`config.mk`:
```
export PLATFORM = ihp-sg13g2
export DESIGN_NAME = sr_latch_ctrl
export DESIGN_NICKNAME = d
export VERILOG_FILES = /design/src/rtl/sr_latch_ctrl.sv
export SDC_FILE = /design/constraint.sdc
export NUM_CORES = 1
export LEC_CHECK = 0
export BUFFER_PORTS_ARGS = -buffer_cell sg13g2_buf_4
export CORE_AREA = 20 20 83 86
export DETAILED_ROUTE_END_ITERATION = 8
export DIE_AREA = 0 0 103 106
export PLACE_DENSITY = 0.49
export RECOVER_POWER = 100
export SETUP_SLACK_MARGIN = 0.1
export SLEW_MARGIN = 20
export SYNTH_ARGS = -nofsm -noshare
export SYNTH_HDL_FRONTEND = slang
export SYNTH_SLANG_ARGS = --single-unit
```
`constraint.sdc`:
```
create_clock -name clk -period 1.1 [get_ports clk]
set_input_delay 0.11 -clock clk [delete_from_list [all_inputs] [get_ports clk]]
set_output_delay 0.11 -clock clk [all_outputs]
set_load 0.02 [all_outputs]
```
`src/rtl/sr_latch_ctrl.sv`:
```
// Sequencing controller for one clocked SR latch: turns set/clear level requests
// into exclusive S/R pulses, enforces a dead gap, then verifies Q and acknowledges.
module sr_latch_ctrl #(
    parameter int PULSE_W = 2,
    parameter int GAP     = 1
) (
    input  logic clk,
    input  logic rst,
    input  logic set_req,
    input  logic clr_req,
    input  logic Q_fb,
    output logic S,
    output logic R,
    output logic ack,
    output logic busy,
    output logic err
);

    localparam int MAX_CNT = (PULSE_W > GAP) ? PULSE_W : GAP;
    localparam int CNT_W   = $clog2(MAX_CNT + 1);

    localparam logic [CNT_W-1:0] CNT_ZERO   = CNT_W'(0);
    localparam logic [CNT_W-1:0] CNT_ONE    = CNT_W'(1);
    localparam logic [CNT_W-1:0] PULSE_LAST = CNT_W'(PULSE_W - 1);
    localparam logic [CNT_W-1:0] GAP_LAST   = CNT_W'(GAP - 1);

    typedef enum logic [1:0] {
        ST_IDLE   = 2'd0,
        ST_PULSE  = 2'd1,
        ST_GAP_W  = 2'd2,
        ST_VERIFY = 2'd3
    } state_t;

    state_t           state_r;
    logic [CNT_W-1:0] cnt_r;
    logic             op_set_r;
    logic             last_set_r;
    logic             s_r;
    logic             r_r;
    logic             ack_r;
    logic             busy_r;
    logic             err_r;

    logic             accept_s;
    logic             serve_set_s;

    // Request arbitration in IDLE; a conflict serves the opposite of the last operation
    always_comb begin
        accept_s    = 1'b0;
        serve_set_s = 1'b0;
        if (set_req && clr_req) begin
            accept_s    = 1'b1;
            serve_set_s = ~last_set_r;
        end else if (set_req) begin
            accept_s    = 1'b1;
            serve_set_s = 1'b1;
        end else if (clr_req) begin
            accept_s    = 1'b1;
            serve_set_s = 1'b0;
        end else begin
            accept_s    = 1'b0;
            serve_set_s = 1'b0;
        end
    end

    // Sequencer FSM with registered drives; S and R come from one op bit so they never overlap
    always_ff @(posedge clk) begin
        if (rst) begin
            state_r    <= ST_IDLE;
            cnt_r      <= CNT_ZERO;
            op_set_r   <= 1'b0;
            last_set_r <= 1'b0;
            s_r        <= 1'b0;
            r_r        <= 1'b0;
            ack_r      <= 1'b0;
            busy_r     <= 1'b0;
            err_r      <= 1'b0;
        end else begin
            case (state_r)
                ST_IDLE: begin
                    ack_r <= 1'b0;
                    if (accept_s) begin
                        state_r    <= ST_PULSE;
                        cnt_r      <= CNT_ZERO;
                        op_set_r   <= serve_set_s;
                        last_set_r <= serve_set_s;
                        s_r        <= serve_set_s;
                        r_r        <= ~serve_set_s;
                        busy_r     <= 1'b1;
                    end else begin
                        s_r    <= 1'b0;
                        r_r    <= 1'b0;
                        busy_r <= 1'b0;
                    end
                end
                ST_PULSE: begin
                    if (cnt_r == PULSE_LAST) begin
                        state_r <= ST_GAP_W;
                        cnt_r   <= CNT_ZERO;
                        s_r     <= 1'b0;
                        r_r     <= 1'b0;
                    end else begin
                        cnt_r <= cnt_r + CNT_ONE;
                    end
                end
                ST_GAP_W: begin
                    s_r <= 1'b0;
                    r_r <= 1'b0;
                    if (cnt_r == GAP_LAST) begin
                        state_r <= ST_VERIFY;
                        cnt_r   <= CNT_ZERO;
                        ack_r   <= 1'b1;
                    end else begin
                        cnt_r <= cnt_r + CNT_ONE;
                    end
                end
                ST_VERIFY: begin
                    state_r <= ST_IDLE;
                    cnt_r   <= CNT_ZERO;
                    ack_r   <= 1'b0;
                    busy_r  <= 1'b0;
                    s_r     <= 1'b0;
                    r_r     <= 1'b0;
                    if (Q_fb != op_set_r) begin
                        err_r <= 1'b1;
                    end else begin
                        err_r <= err_r;
                    end
                end
                default: begin
                    state_r <= ST_IDLE;
                    cnt_r   <= CNT_ZERO;
                    s_r     <= 1'b0;
                    r_r     <= 1'b0;
                    ack_r   <= 1'b0;
                    busy_r  <= 1'b0;
                end
            endcase
        end
    end

    assign S    = s_r;
    assign R    = r_r;
    assign ack  = ack_r;
    assign busy = busy_r;
    assign err  = err_r;

endmodule

```
==> Word level (Yosys, flattened, before mapping) <==
Index checks and enable logic that the tools add are counted.
{ "word_totals": {"register_bits": 10, "latchBits": 0, "ram_bits": 0, "mem_bits_ro": 0, "in_bits": 5, "n_memories": 0} }
{ "op_classes": {"addsub": 1, "mul": 0, "n_div": 0, "order_cmp": 0, "n_eq_ne": 8, "shift": 0, "muxes": 22, "n_bitwise": 2, "n_reduce_logical": 11} }
{ "ops": {"columns": ["op", "count"], "rows": [
  ["case mux 2 bit (4 select lines)", 2],
  ["2-to-1 mux 2 bit", 6],
  ["2-to-1 mux 1 bit", 10],
  ["!= test 2 bit (second input constant)", 3],
  ["case mux 1 bit (3 select lines)", 2],
  ["AND reduction 2 bit", 3],
  ["equality test 2 x 1 -> 1 bit (second input constant)", 2],
  ["equality test 2 bit (second input constant)", 2],
  ["logical NOT 2 bit", 2],
  ["case mux 1 bit (2 select lines)", 2],
  ["nonzero test 2 bit", 2],
  ["OR reduction 2 bit", 2],
  ["AND reduction 3 bit", 1],
  ["adder 2 x 1 -> 2 bit (second input constant)", 1],
  ["inverter 1 bit", 2],
  ["logical AND 1 bit", 1],
  ["!= test 1 bit", 1]
]} }

==> Depth between registers and ports, before layout <==
Gate-level depths: netlist (run 1).
{ "depth": {"word_depth": 5, "mapped_depth": 4, "mapped_depth_nobuf": 3} }

==> Worst setup path after synthesis (run 1) <==
No wires, ideal clock.
{ "synth_timing": {"kind": "reg2reg", "from": "register state_r[1]", "to": "register cnt_r[0]", "setup_time_ps": 138, "arrival_ps": 590, "path_slack_ps": 372, "stages_incl_launch_ff": 5, "path_cell_list": "dfrbpq_1 buf_8 nor4_2 inv_1 a221oi_1"} }
{ "synth_between": {"elab_chain_cells": 2, "word_cells_on_any_way": 6, "cone_classes": "eq/ne (4); mux (1); reduce/logical (1)"} }
{ "synth_lines": {"columns": ["element", "line_no", "source"], "rows": [
  ["start, declared", "34", "state_t state_r;"],
  ["start signal, assigned", "69", "state_r <= ST_IDLE;"],
  ["start signal, assigned", "83", "state_r <= ST_PULSE;"],
  ["start signal, assigned", "98", "state_r <= ST_GAP_W;"],
  ["equality test 2 bit (tied with other cells)", "79", "case (state_r)"],
  ["case mux 2 bit (4 select lines) / != test 2 bit (equally long branches)", null, null],
  ["end signal, assigned", "103", "cnt_r <= cnt_r + CNT_ONE;"],
  ["end signal, assigned", "114", "cnt_r <= cnt_r + CNT_ONE;"],
  ["end, declared", "35", "logic [CNT_W-1:0] cnt_r;"]
]} }
Parallel ways exist; a longest one is shown, timed or not.
A chain may end at the register's enable or synchronous reset.

==> Worst setup path after layout (run 1) <==
{ "layout_timing": {"from": "register state_r[1]", "to": "register cnt_r[1]"} }
The elaborated chain is that of the path after synthesis.

==> results of run 1 <==
[power by group through the flow]
stage               clock (mW)  combinational [mW]  sequential, mW
global route             0.160               0.111           0.536
finish                   0.134              0.0989           0.535
global placement             0               0.105           0.545
floorplan                    0              0.0665           0.546
CTS                      0.143               0.105           0.535
detailed placement           0               0.105           0.545
[synth_stat cells (all sizes together)]
library cell,number
a21oi,7
a221oi,1
a22oi,2
buf,3
dfrbpq,10
inv,5
nand2,3
nand2b,4
nand3,3
nand3b,4
nor2,3
nor2b,6
nor3,3
nor4,1
o21ai,3
or2,3
tiehi,1
xor2,2
[cell usage in the layout (no fill, tap or decap), types with 2 or more instances in the layout]
master and count:
sg13g2_dfrbpq_1 10, sg13g2_tiehi 10, sg13g2_buf_1 10, sg13g2_a21oi_1 7, sg13g2_nor2b_1 5, sg13g2_inv_1 5, sg13g2_nand3b_1 4, sg13g2_nand2b_1 4
sg13g2_buf_4 4, sg13g2_nor3_1 3, sg13g2_o21ai_1 3, sg13g2_nand3_1 3, sg13g2_nor2_1 3, sg13g2_nand2_1 3, sg13g2_buf_2 3, sg13g2_or2_2 2
sg13g2_xor2_1 2, sg13g2_a22oi_1 2
[kinds of logic (layout without fill, tap and decap cells)]
| kind of cell | Yosys count | count (layout) |
|---|---|---|
| compound gates | 13 | 13 |
| buf+inv | 8 | 22 |
| simple gates | 30 | 30 |
| other cells | 1 | 10 |
| flops | 10 | 10 |
| xor+xnor | 2 | 2 |
[metrics by stage]
stage	util (%)	power [mW]	cells	hold WS [ns]
4_1_cts	32.6	0.784	87	0.130
3_3_place_gp	31.9	0.650	84	0.287
2_1_floorplan	-	0.612	73	0.163
5_1_grt	31.8	0.807	87	0.120
6_report	31.8	0.769	87	0.136
3_5_place_dp	31.9	0.650	84	0.291
[what timing repair did]
action / 4_1_cts / 5_1_grt
endpoints found under the hold margin: 0 / 0
setup endpoints to repair: 0 / 1
resized for setup: 0 / 1
hold buffers: 0 / 0
[state kept, by name (all words and copies together) (netlist names)]
name	cells
cnt_r	2
state_r	2
R	1
S	1
ack	1
busy	1
err	1
last_set_r	1
[how the worst min path moves through the flow]
stage / slack (ns) / start / endpoint
3_5_place_dp: 0.29 / err$_SDFFE_PP0P_ / err$_SDFFE_PP0P_
4_1_cts: 0.13 / clr_req / R$_SDFFE_PP0P_
2_1_floorplan: 0.16 / rst / ack$_SDFFE_PP0P_
6_report: 0.14 / clr_req / R$_SDFFE_PP0P_
5_1_grt: 0.12 / set_req / S$_SDFFE_PP0P_
3_3_place_gp: 0.29 / err$_SDFFE_PP0P_ / err$_SDFFE_PP0P_
[worst max-delay path: stages (launching register included)]
cell and delay, ns:
sg13g2_dfrbpq_1 0.24, sg13g2_buf_1 0.15, sg13g2_nor2b_2 0.17, sg13g2_a22oi_1 0.09, sg13g2_a21oi_1 0.09
[layout make-up]
| type | instances | area share, % |
|---|---|---|
| flip-flops and latches | 10 | 40.8 |
| multi-input cells | 45 | 37.7 |
| repair buffers | 14 | 10.9 |
| tie cells | 10 | 6.05 |
| clock buffers | 3 | 2.27 |
| inverters | 5 | 2.27 |
[metal layers]
| layer | routed length [um] | up-vias | track usage [%] | part of all wire (%) |
|---|---|---|---|---|
| Metal4 | 21 | 0 | 0 | 1.2 |
| Metal3 | 701 | 7 | 3.49 | 42 |
| Metal5 | 0 | - | 0 | 0 |
| Metal1 | - | 258 | - | - |
| Metal2 | 960 | 208 | 6.67 | 57 |
==> run summary, run 1 <==
The wire-length estimate of the detail-placed layout is 1340 um. Counting every instance in the synthesized netlist gives 64. For the aggregate negative setup slack, the log shows 0 ns.

The run finished with clean final reports. The routed design could run at a clock period as short as 0.880 ns. Relative to the synthesized area, the layout overhead comes to 18.2%. The worst-case reg-to-reg path depth is 4, and the clock input transition at the sequential cells of the worst setup and hold paths is 0.07 ns. The sequential share of power came out at 69.7%. Tracing the worst setup path back leads to its startpoint at state_r[1]$_SDFFE_PP0P_. Type of the most critical hold path: in -> reg. The number of different library cells in the post-synthesis netlist is 20. Setup repair after global routing left no endpoint under its margin. The floorplan has 16 rows. The root buffer cell chosen for the clock tree is sg13g2_buf_2.

The portion of netlist area occupied by mux cells is 0%, and the cell area after synthesis is 1010 um2. Summed over all cells, the static leakage comes to 163 nW. From bottom edge to top edge, the die measures 106 um. The DRC violation count after routing is 0. The post-route netlist has 12.6% of its cells at a drive strength greater than 1.

Counting the fill cells in the layout gives 263. For the weighted congestion at the end of routability-driven global placement, the log shows 0.468. After synthesis, the largest family of logic cells by area is simple AND/OR/NAND/NOR gates.

The critical path ends at cnt_r[1]$_SDFFE_PP0P_. The placed instance area was 1200 um2; the synthesis warning total was 1. For this block, the routed nets add up to 1680 um of wire. Of the total power, the share spent switching nets is 19.2%.

The tools report the number of global-route vias before repair as 516. Setup slack on the worst reg-to-reg path comes out at 0.22 ns. The final net count was 94. The share of the clock period used by the worst path was 80.0%; the number of buffer cells added on primary ports was 9. The leading area contributor after synthesis is sg13g2_dfrbpq_1. After Yosys synthesis, and, or, nand and nor cells account for 28.8% of the synthesized area.

The tools report the slack of the critical path as 0.220 ns. The largest fanout of any net on the critical path works out to 6. The data required time at the worst endpoint was 1.13 ns; the TritonCTS buffer count was 3. Once the floorplan was initialized, standard cells occupied 26.9% of the core. The clock arrives with 0.00954 ns of skew. The worst-case clock buffer depth was 2; the maximum vdd ir drop was 0.00216 V.

The tools report the initial antenna violation count as 0. The multi-input logic area is 452 um2, and the proportion of netlist area held by the largest area contributor is 48.3%. Using the TritonRoute via totals, the vias-per-cell ratio works out to 5.44. At the worst endpoint, the arrival time is 0.91 ns. The cell area power density is 641 nW/um2.

The die is 103 um wide. The synthesized netlist devotes 2.86% of its cell area to XOR and XNOR gates. The reported max-cap violation count was 0; the actual slew at the worst max-slew pin was 0.179 ns. Counting flops and latches in the post-synthesis netlist gives 10. Clock latency on the worst-skew pair, taken at its later pin, is 0.17 ns. The repair_antennas step left the layout with diodes totalling 0. The routed layout has 473 vias.

Clock tree synthesis found a total of 10 sinks. Summing all flip-flop and latch instances after layout gives 490 um2. For the relative contribution of combinational cells to total power, the log shows 12.9%.

The post-CTS repair timing setup buffer count came out at 0. The tools report the area of all placed cells without fillers as 1200 um2. Yosys attributes the largest share of cell area to sg13g2_dfrbpq_1, sg13g2_a21oi_1, sg13g2_nor2b_1. For the die outline area, the log shows 10,900 um2.

The first global-routing pass estimated 2880 um of wire. Once detail routing completed, the nets flagged for antenna violations numbered 0. Internal power comes to 621 uW. For this run the aggregate overflow at the end of global routing stands at 0. In this run, the clock network consumes 17.5% of the power. The first detailed-routing pass ran for 3 iterations.

For the switching component of the power, the log shows 147 uW. For the total count of hold-check failures in the final report, the log shows 0. The critical path is of the reg -> reg type.

After the first detailed-routing iteration, the DRC count stood at 22. Average footprint of a synthesized cell: 15.8 um2. During I/O placement, the number of pins put on the boundary was 10. The core area is 3770 um2.

Timing would allow up to 1.14 GHz. The type of element launching the critical path was a flop. Measured against its own limit, the worst slew margin works out to 92.9%.

After synthesis, flip-flops and latches occupy 48.3% of the total area. Dividing the detail-routed wire length by the instance count gives 19.3 um. The total global routing track utilization came out at 2.42%.

The fraction of the mapped netlist area in compound gates is 12.5%, and the setup slack after placement is 0.157 ns. The endpoint type of the worst setup path was a flop. The number of max-fanout violations in the final report was 0.

TritonCTS built the clock tree. The number of pins exceeding their max-slew limit in the final report is 0, and the depth of the worst hold-timing path is 3. The tools report the number of H-tree branching levels as 1.

The endpoint identified for the worst register-to-register timing path is cnt_r[1]$_SDFFE_PP0P_. Launching point of the worst reg2reg path: state_r[1]$_SDFFE_PP0P_. The flow inserted 0 tap cells.

For the count of final setup violators, the log shows 0. Entering global routing, the biggest net connects 9 pins.
Power figures use the tool's default switching activity.
==> inputs of run 2 (changes only) <==
Settings changed: PLACE_DENSITY 0.49 to 0.5.
Clock period 1.1 ns to 0.8 ns, I/O delays scaled along.
==> run 2 against run 1 <==
Setup slack worse by 0.17 ns. Register-to-register slack worse by 0.17 ns. Clock skew is 0.0075 ns lower. Count of clock-buffer cells in the layout stayed put. Worst hold slack worse by 0.029 ns. Fmax is 18% higher. Clock power is 40% higher. Utilization is 2.6 points higher. Sequential share of layout area is 2.5 points lower. Critical path depth stayed put. Die area stayed put. Global-route usage is 0.28 points higher. Critical path type unchanged. Largest cell class unchanged.
==> run summary, run 2 (same netlist as run 1, synthesis figures left out) <==
The logs give 3080 um (+7.0%) for the global-route wire length before repair and 102 (+8.5%) for the final net count. Share of the clock period used by the worst path: 93.3% (+13 points). The clock input transition at the sequential cells of the worst setup and hold paths is 0.06 ns (about the same).

The weighted congestion at the end of routability-driven global placement was 0.482 (+3.0%); the number of global-route vias before repair was 508 (-1.6%). The critical path depth in cells was 4 (unchanged). The fraction of final layout cells sized beyond drive strength 1 was 23.2% (+11 points). The total count of hold-check failures in the final report is 0 (unchanged), and the remaining antenna violation count is 0 (unchanged).

Core area: 3770 um2 (unchanged). In this run the worst hold path is classified as in -> reg. The tools report the leakage power summed over all cells as 157 nW (-3.7%). The run gives 1390 um (+3.9%) as the post-detailed-placement half-perimeter wirelength. The largest fanout of any net on the critical path is 6 (unchanged). The logs give 0 (unchanged) for the DRC violation count after routing and 758 um (+8.1%) for the Metal3 wire length.

The logs give 0 (unchanged) for the number of pins exceeding their max-slew limit in the final report and 2.70% (+0.28 points) for the total global routing track utilization. Type of element launching the critical path: a flop. The cell area power density came out at 840 nW/um2 (+31%). The tools report the count of vias placed by the detailed router as 492 (+4.0%). The tools report the initial cell density of the core as 26.9% (unchanged).

The switching component of the power is 214 uW (+45%). The endpoint type of the worst setup path is a flop. Family with the most delay on the worst path: simple AND/OR/NAND/NOR gates. The sum of overflow across all layers after global routing is 0 (unchanged), and the depth of the worst hold-timing path is 3 (unchanged). The number of max-fanout violations in the final report was 0 (unchanged). The switching share of power was 19.6% (+0.47 points); the cts-stage hold buffer count was 0 (unchanged). The utilization after layout is 34.4% (+2.6 points), and the synthesis-to-layout area growth is 27.9%. The relative contribution of combinational cells to total power is 14.7% (+1.8 points). The longest individual stage delay on the worst path was 0.23 ns (about the same). The average wire length per cell after detail routing was 19.8 um (+2.4%); the well tap count was 0 (unchanged). The tree is rooted in a sg13g2_buf_2.

The logs give 1120 um (+16%) for the Metal2 layer wirelength in the final routing and 2 (unchanged) for the worst-case clock buffer depth. The number of H-tree branching levels came out at 1 (unchanged). TritonCTS built the clock tree.

The highest routing layer actually used is Metal4. The worst slew margin relative to its limit is 92.8% (about the same). The run gives 17.1% (-0.4 points) as the fraction of power consumed by the clock network. The critical path goes through buf_2 > or2_2 > or2_1 > a21oi_2.

The count of buffer and inverter cells on the critical path is 1 (unchanged), and the number of buffer cells added on primary ports is 9 (unchanged). The run finished with clean final reports. Setup repair after global routing could not meet its margin everywhere. The via-per-instance ratio came out at 5.18 (-4.7%). The total number of clock tree sinks is 10 (unchanged), and the sum of routed wire length over all layers is 1880 um (+12%). The design internal power came out at 876 uW (+41%). The worst-case reg-to-reg path depth was 4 (unchanged); the pin count of the biggest net entering global routing was 9 (unchanged). The worst-skew pair later-pin latency was 0.17 ns (about the same); the critical path data arrival time was 0.79 ns (-0.12 ns). In the final layout, the registers with the most flip-flops are cnt_r (2), state_r (2). The boundary pin count is 10 (unchanged), and the y dimension of the die is 106 um (unchanged). The sequential share of power was 68.2% (-1.5 points); the maximum clock frequency was 1.34 GHz (+18%). The die span in x is 103 um (unchanged), and the iteration-0 DRC count of the detailed router is 23 (+4.5%). The run gives 0 (unchanged) as the count of final setup violators.

The library cell contributing the largest single delay on the critical path was sg13g2_dfrbpq_2. The logs give 0 (unchanged) for the reported max-cap violation count and 0 (unchanged) for the number of antenna diodes. The tools report the number of rows created at floorplan as 16 (unchanged). The data required time at the worst endpoint came out at 0.84 ns (-0.29 ns).

For the total Metal4 wirelength after detailed routing, the log shows 7 um (-67%). The total power consumption of the routed design came out at 1.09 mW (+42%). The maximum vdd ir drop is 0.00466 V (+120%). The die outline area was 10,900 um2 (unchanged). The library cells used most frequently in the layout, excluding fill and tap cells, are sg13g2_buf_1, sg13g2_tiehi, sg13g2_dfrbpq_1, sg13g2_a21oi_1, sg13g2_buf_2. Leaving out fill and tap cells, the most frequent cell in the layout is sg13g2_buf_1.

The clock period minus final worst setup slack is 0.747 ns (-0.133 ns). The worst setup path is of the reg -> reg kind. The number of iterations in the first detailed-routing pass is 3 (unchanged). The logs give 3 (unchanged) for the TritonCTS buffer count and 0 (unchanged) for the initial antenna violation count. The largest clock skew in the final design was 0.00207 ns (-0.00746 ns). The actual slew at the worst max-slew pin is 0.181 ns (+0.00218 ns).
## run 2: cell count changes in the layout (fill, tap and decap cells not counted)
cell / delta
sg13g2_buf_2: +3
sg13g2_buf_4: +1
sg13g2_nor3_2: +2
sg13g2_nor3_1: -2
sg13g2_a21oi_1: -1
sg13g2_buf_1: +4
sg13g2_a21oi_2: +1
sg13g2_dfrbpq_2: +4
sg13g2_dfrbpq_1: -4
## run 2: routing by layer
metal   global-route usage (%)  vias up
Metal5                       0        -
Metal4                       0        0
Metal3                    3.85        2
Metal2                    7.49      216
Metal1                       -      274
## run 2: worst register-to-register path, stage delays in order, from the launching register on
cell and delay [ns]:
sg13g2_dfrbpq_2 0.23, sg13g2_buf_2 0.09, sg13g2_or2_2 0.13, sg13g2_or2_1 0.12, sg13g2_a21oi_2 0.06
## run 2: power groups by stage
stage	combinational, mW	clock [mW]	sequential, mW
after floorplan	0.0916	0	0.751
after global placement	0.147	0	0.753
after detailed placement	0.147	0	0.752
after CTS	0.159	0.198	0.741
after global routing	0.179	0.214	0.745
final	0.160	0.187	0.743
## run 2: cell type report
class                   instances  area [um2]
fillers                       262        2480
clock buffers                   3        27.2
tie cells                      10        72.6
flip-flops and latches         10         497
inverters                       5        27.2
repair buffers                 22         201
multi-input cells              45         472
## run 2: stage by stage
stage	worst slack (ns)	area, um2	TNS, ns	instances	hold WS [ns]
2_1_floorplan	0.115	1080	0	73	0.133
3_3_place_gp	-0.00383	1220	-0.00497	86	0.289
3_5_place_dp	0.00389	1220	0	86	0.290
4_1_cts	0.0586	1290	0	93	0.105
5_1_grt	0.0177	1300	0	95	0.120
6_report	0.0532	1300	0	95	0.108
## run 2: path summary, 6_finish.rpt
kind	startpoint	slack [ns]	end
setup / recovery	state_r[0]$_SDFFE_PP0P_	0.05	last_set_r$_SDFFE_PP0P_
hold / removal	set_req	0.11	S$_SDFFE_PP0P_
setup reg to reg	state_r[0]$_SDFFE_PP0P_	0.05	last_set_r$_SDFFE_PP0P_
hold reg to reg	err$_SDFFE_PP0P_	0.30	err$_SDFFE_PP0P_
## run 2: repair_timing
item / 4_1_cts / 5_1_grt
setup buffers: 4 / 2
resized for setup: 6 / 7
setup endpoints to repair: 9 / 10
pin swaps: 3 / 4
==> inputs of run 3 (changes only) <==
Settings changed: ABC_AREA from default to 1, CAP_MARGIN from default to 20, PLACE_DENSITY 0.5 to default, PLACE_DENSITY_LB_ADDON from default to 0.15.
==> run 3 against run 2 <==
Final cell count down 8.4%. Via count decreased by 13%. Non-clock buffer count fell by 8. Synthesized cell count shrank 4.7%. Worst hold slack got worse by 0.044 ns. Cell area shrank 7.6%. Power down 0.60%. Sequential power barely moved. Count of clock-buffer cells in the layout did not move. Synthesized area decreased by 8.8%. Critical path depth rose by 1. Critical path type unchanged. Critical endpoint is now state_r[0]$_SDFFE_PP0P_.
==> run summary, run 3 <==
The average wire length per cell after detail routing is 19.5 um (-1.5%), and the number of buffer cells added on primary ports is 9 (unchanged). The run finished with clean final reports. The worst slew margin relative to its limit is 95.6% (+2.9 points). The average footprint of a synthesized cell came out at 15.2 um2 (-4.3%). The largest fanout of any net on the critical path works out to 6 (unchanged). The most instantiated flip-flop cell in the synthesis netlist is sg13g2_dfrbpq_1.

The fraction of final layout cells sized beyond drive strength 1 is 36.8% (+14 points), and the maximum clock frequency is 1.35 GHz (+0.70%). The setup slack of the most critical reg-to-reg path is 0.06 ns (about the same), and the boundary pin count is 10 (unchanged). Clock input transition at the sequential cells of the worst setup and hold paths: 0.06 ns (about the same).

The die span in x was 103 um (unchanged); the TritonCTS buffer count was 3 (unchanged). TritonCTS built the clock tree. The worst setup path is launched from a flop. In the post-synthesis netlist, the biggest area contributors are sg13g2_dfrbpq_1, sg13g2_nand2_1, sg13g2_a21oi_1. The logs give 61 (-4.7%) for the gate count after technology mapping and 428 (-13%) for the count of vias placed by the detailed router. The count of final setup violators was 0 (unchanged). In this run the critical register-to-register path is launched from state_r[1]$_SDFFE_PP0P_. Setup repair after global routing could not meet its margin everywhere. The tools report the number of global-route vias before repair as 435 (-14%). The cell sitting at the root of the clock tree is a sg13g2_buf_2. The layout filler cell count was 276 (+5.3%); the area of all placed cells without fillers was 1200 um2 (-7.6%). The tools report the part of the Yosys area used for sequential elements as 52.9% (+4.6 points). The post-detailed-placement half-perimeter wirelength is 1270 um (-8.3%). The tools report the initial cell density of the core as 24.5% (-2.4 points).

STA classifies the critical path endpoint as a flop. The worst-case clock buffer depth was 2 (unchanged). The synthesis-to-layout area growth works out to 29.6%. By count the netlist is led by sg13g2_nand2_1, sg13g2_dfrbpq_1, sg13g2_a21oi_1. Initial antenna violation count: 0 (unchanged). The number of antenna diodes was 0 (unchanged); the total global routing track utilization was 2.17% (-0.53 points). The Metal2 layer wirelength in the final routing was 954 um (-15%); the number of rows created at floorplan was 16 (unchanged). The worst-skew pair later-pin latency is 0.16 ns (about the same), and the number of max-fanout violations in the final report is 0 (unchanged). Maximum vdd ir drop: 0.00413 V (-11%). The critical path data arrival time is 0.78 ns (about the same), and the total number of clock tree sinks is 10 (unchanged). The well tap count is 0 (unchanged).

The worst hold slack is 0.0637 ns (-0.0439 ns). The run gives 3 (unchanged) as the number of iterations in the first detailed-routing pass. For the core area, the log shows 3770 um2 (unchanged). For the largest clock skew in the final design, the log shows 0.000976 ns (-0.00110 ns). The beginning of the worst hold path was rst.

The logs give 1 (unchanged) for the synthesis warning total and 1120 um2 (-8.2%) for the placed instance area. The number of different library cells in the post-synthesis netlist is 16 (-20%), and the actual slew at the worst max-slew pin is 0.109 ns (-0.0720 ns). The reported max-cap violation count is 0 (unchanged), and the proportion of netlist area held by the largest area contributor is 52.9% (+4.6 points).

The logs give 162 nW (+3.2%) for the leakage power summed over all cells and 925 um2 (-8.8%) for the cell area after synthesis. The detailed router used layers up to and including Metal4. The share of the clock period used by the worst path works out to 92.7% (-0.65 points).

The logs give 723 um (-4.6%) for the Metal3 wire length and 2550 um (-17%) for the global-route wire length before repair. The total count of hold-check failures in the final report was 0 (unchanged). For the data required time at the worst endpoint, the log shows 0.84 ns (about the same).

The top cell types in the final layout, fill and taps aside, are sg13g2_tiehi, sg13g2_nand2_2, sg13g2_buf_1. The via-per-instance ratio is 4.92 (-5.0%). The logs give 19 um (+170%) for the total Metal4 wirelength after detailed routing and 94 (-7.8%) for the final net count. The number of synthesized register bits works out to 10 (unchanged).

The iteration-0 DRC count of the detailed router was 27 (+17%). Cell area power density: 903 nW/um2 (+7.5%). The largest registers in the layout are cnt_r (2), state_r (2). DRC violation count after routing: 0 (unchanged). The tightest min-delay check is of the in -> reg type. The critical path starts at state_r[1]$_SDFFE_PP0P_. The logs give 0 (unchanged) for the sum of overflow across all layers after global routing and 0 (unchanged) for the number of pins exceeding their max-slew limit in the final report. The clock period minus final worst setup slack is 0.742 ns (-0.00521 ns). For the remaining antenna violation count, the log shows 0 (unchanged). The tools report the pin count of the biggest net entering global routing as 7 (-2).

The run gives 0.474 (-1.5%) as the weighted congestion at the end of routability-driven global placement. The number of H-tree branching levels came out at 1 (unchanged). The worst setup path is of the reg -> reg kind. The sum of routed wire length over all layers is 1700 um (-9.8%), and the die outline area is 10,900 um2 (unchanged). Most instantiated library cell after synthesis: sg13g2_nand2_1.

The biggest area contributor in the post-synthesis netlist is sg13g2_dfrbpq_1. The y dimension of the die is 106 um (unchanged). The aggregate negative setup slack is 0 ns (unchanged).
==> run 3: worst paths after layout <==
path,endpoint,cells past startpoint
min reg2reg,err$_SDFFE_PP0P_,2
max,state_r[0]$_SDFFE_PP0P_,5
min,last_set_r$_SDFFE_PP0P_,2
max reg2reg,state_r[0]$_SDFFE_PP0P_,5
==> run 3: report_power, final <==
part           total, mW  switching [mW]  internal (mW)
Clock              0.180           0.105         0.0747
Sequential         0.744          0.0232          0.721
Combinational      0.159          0.0946         0.0645
==> run 3: what timing repair did <==
action | in CTS | in global routing
resized for setup | 2 | 14
endpoints found under the setup margin | 8 | 8
pin swaps | 0 | 7
setup buffers | 2 | 3
hold buffers | 0 | 0
==> run 3: final cells by class <==
cell class	count	area (um2)	share of cell area, %
timing repair buffer	14	131	10.9
multi-input combinational	43	421	35.1
tie	10	72.6	6.05
clock buffer	3	27.2	2.27
inverter	7	50.8	4.24
sequential	10	497	41.5
==> run 3: worst max-delay path, cell delays in order (launching register included) <==
cell and delay, ns:
sg13g2_dfrbpq_2 0.22, sg13g2_buf_1 0.09, sg13g2_nand2_2 0.05, sg13g2_or2_1 0.10, sg13g2_nand3_1 0.08, sg13g2_nor2_1 0.08
==> run 3: logic make-up (layout without fill, tap and decap cells) <==
logic type / after synthesis / in the layout / share of synthesized area [%]
and+or+nand+nor: 33 / 33 / 29.8
DFF: 10 / 10 / 52.9
AOI/OAI and AO/OA: 9 / 9 / 10.0
buffers and inverters: 7 / 24 / 4.90
other: 1 / 10 / 0.784
xor gates and xnor gates: 1 / 1 / 1.57
==> run 3: stage by stage <==
| step | std cells | total power, mW | util, % | worst slack, ns |
|---|---|---|---|---|
| finish | 87 | 1.08 | 31.8 | 0.0584 |
| global route | 87 | 1.14 | 31.8 | 0.0148 |
| CTS | 84 | 1.07 | 30.9 | 0.100 |
| detailed placement | 79 | 0.892 | 29.7 | 0.0658 |
| global placement | 79 | 0.894 | 29.7 | 0.0551 |
| floorplan | 70 | 0.839 | - | 0.135 |
==> run 3: metal layers <==
metal / track usage [%] / up-vias
Metal5: 0 / -
Metal4: 0 / 0
Metal3: 3.69 / 7
Metal2: 5.20 / 181
Metal1: - / 240
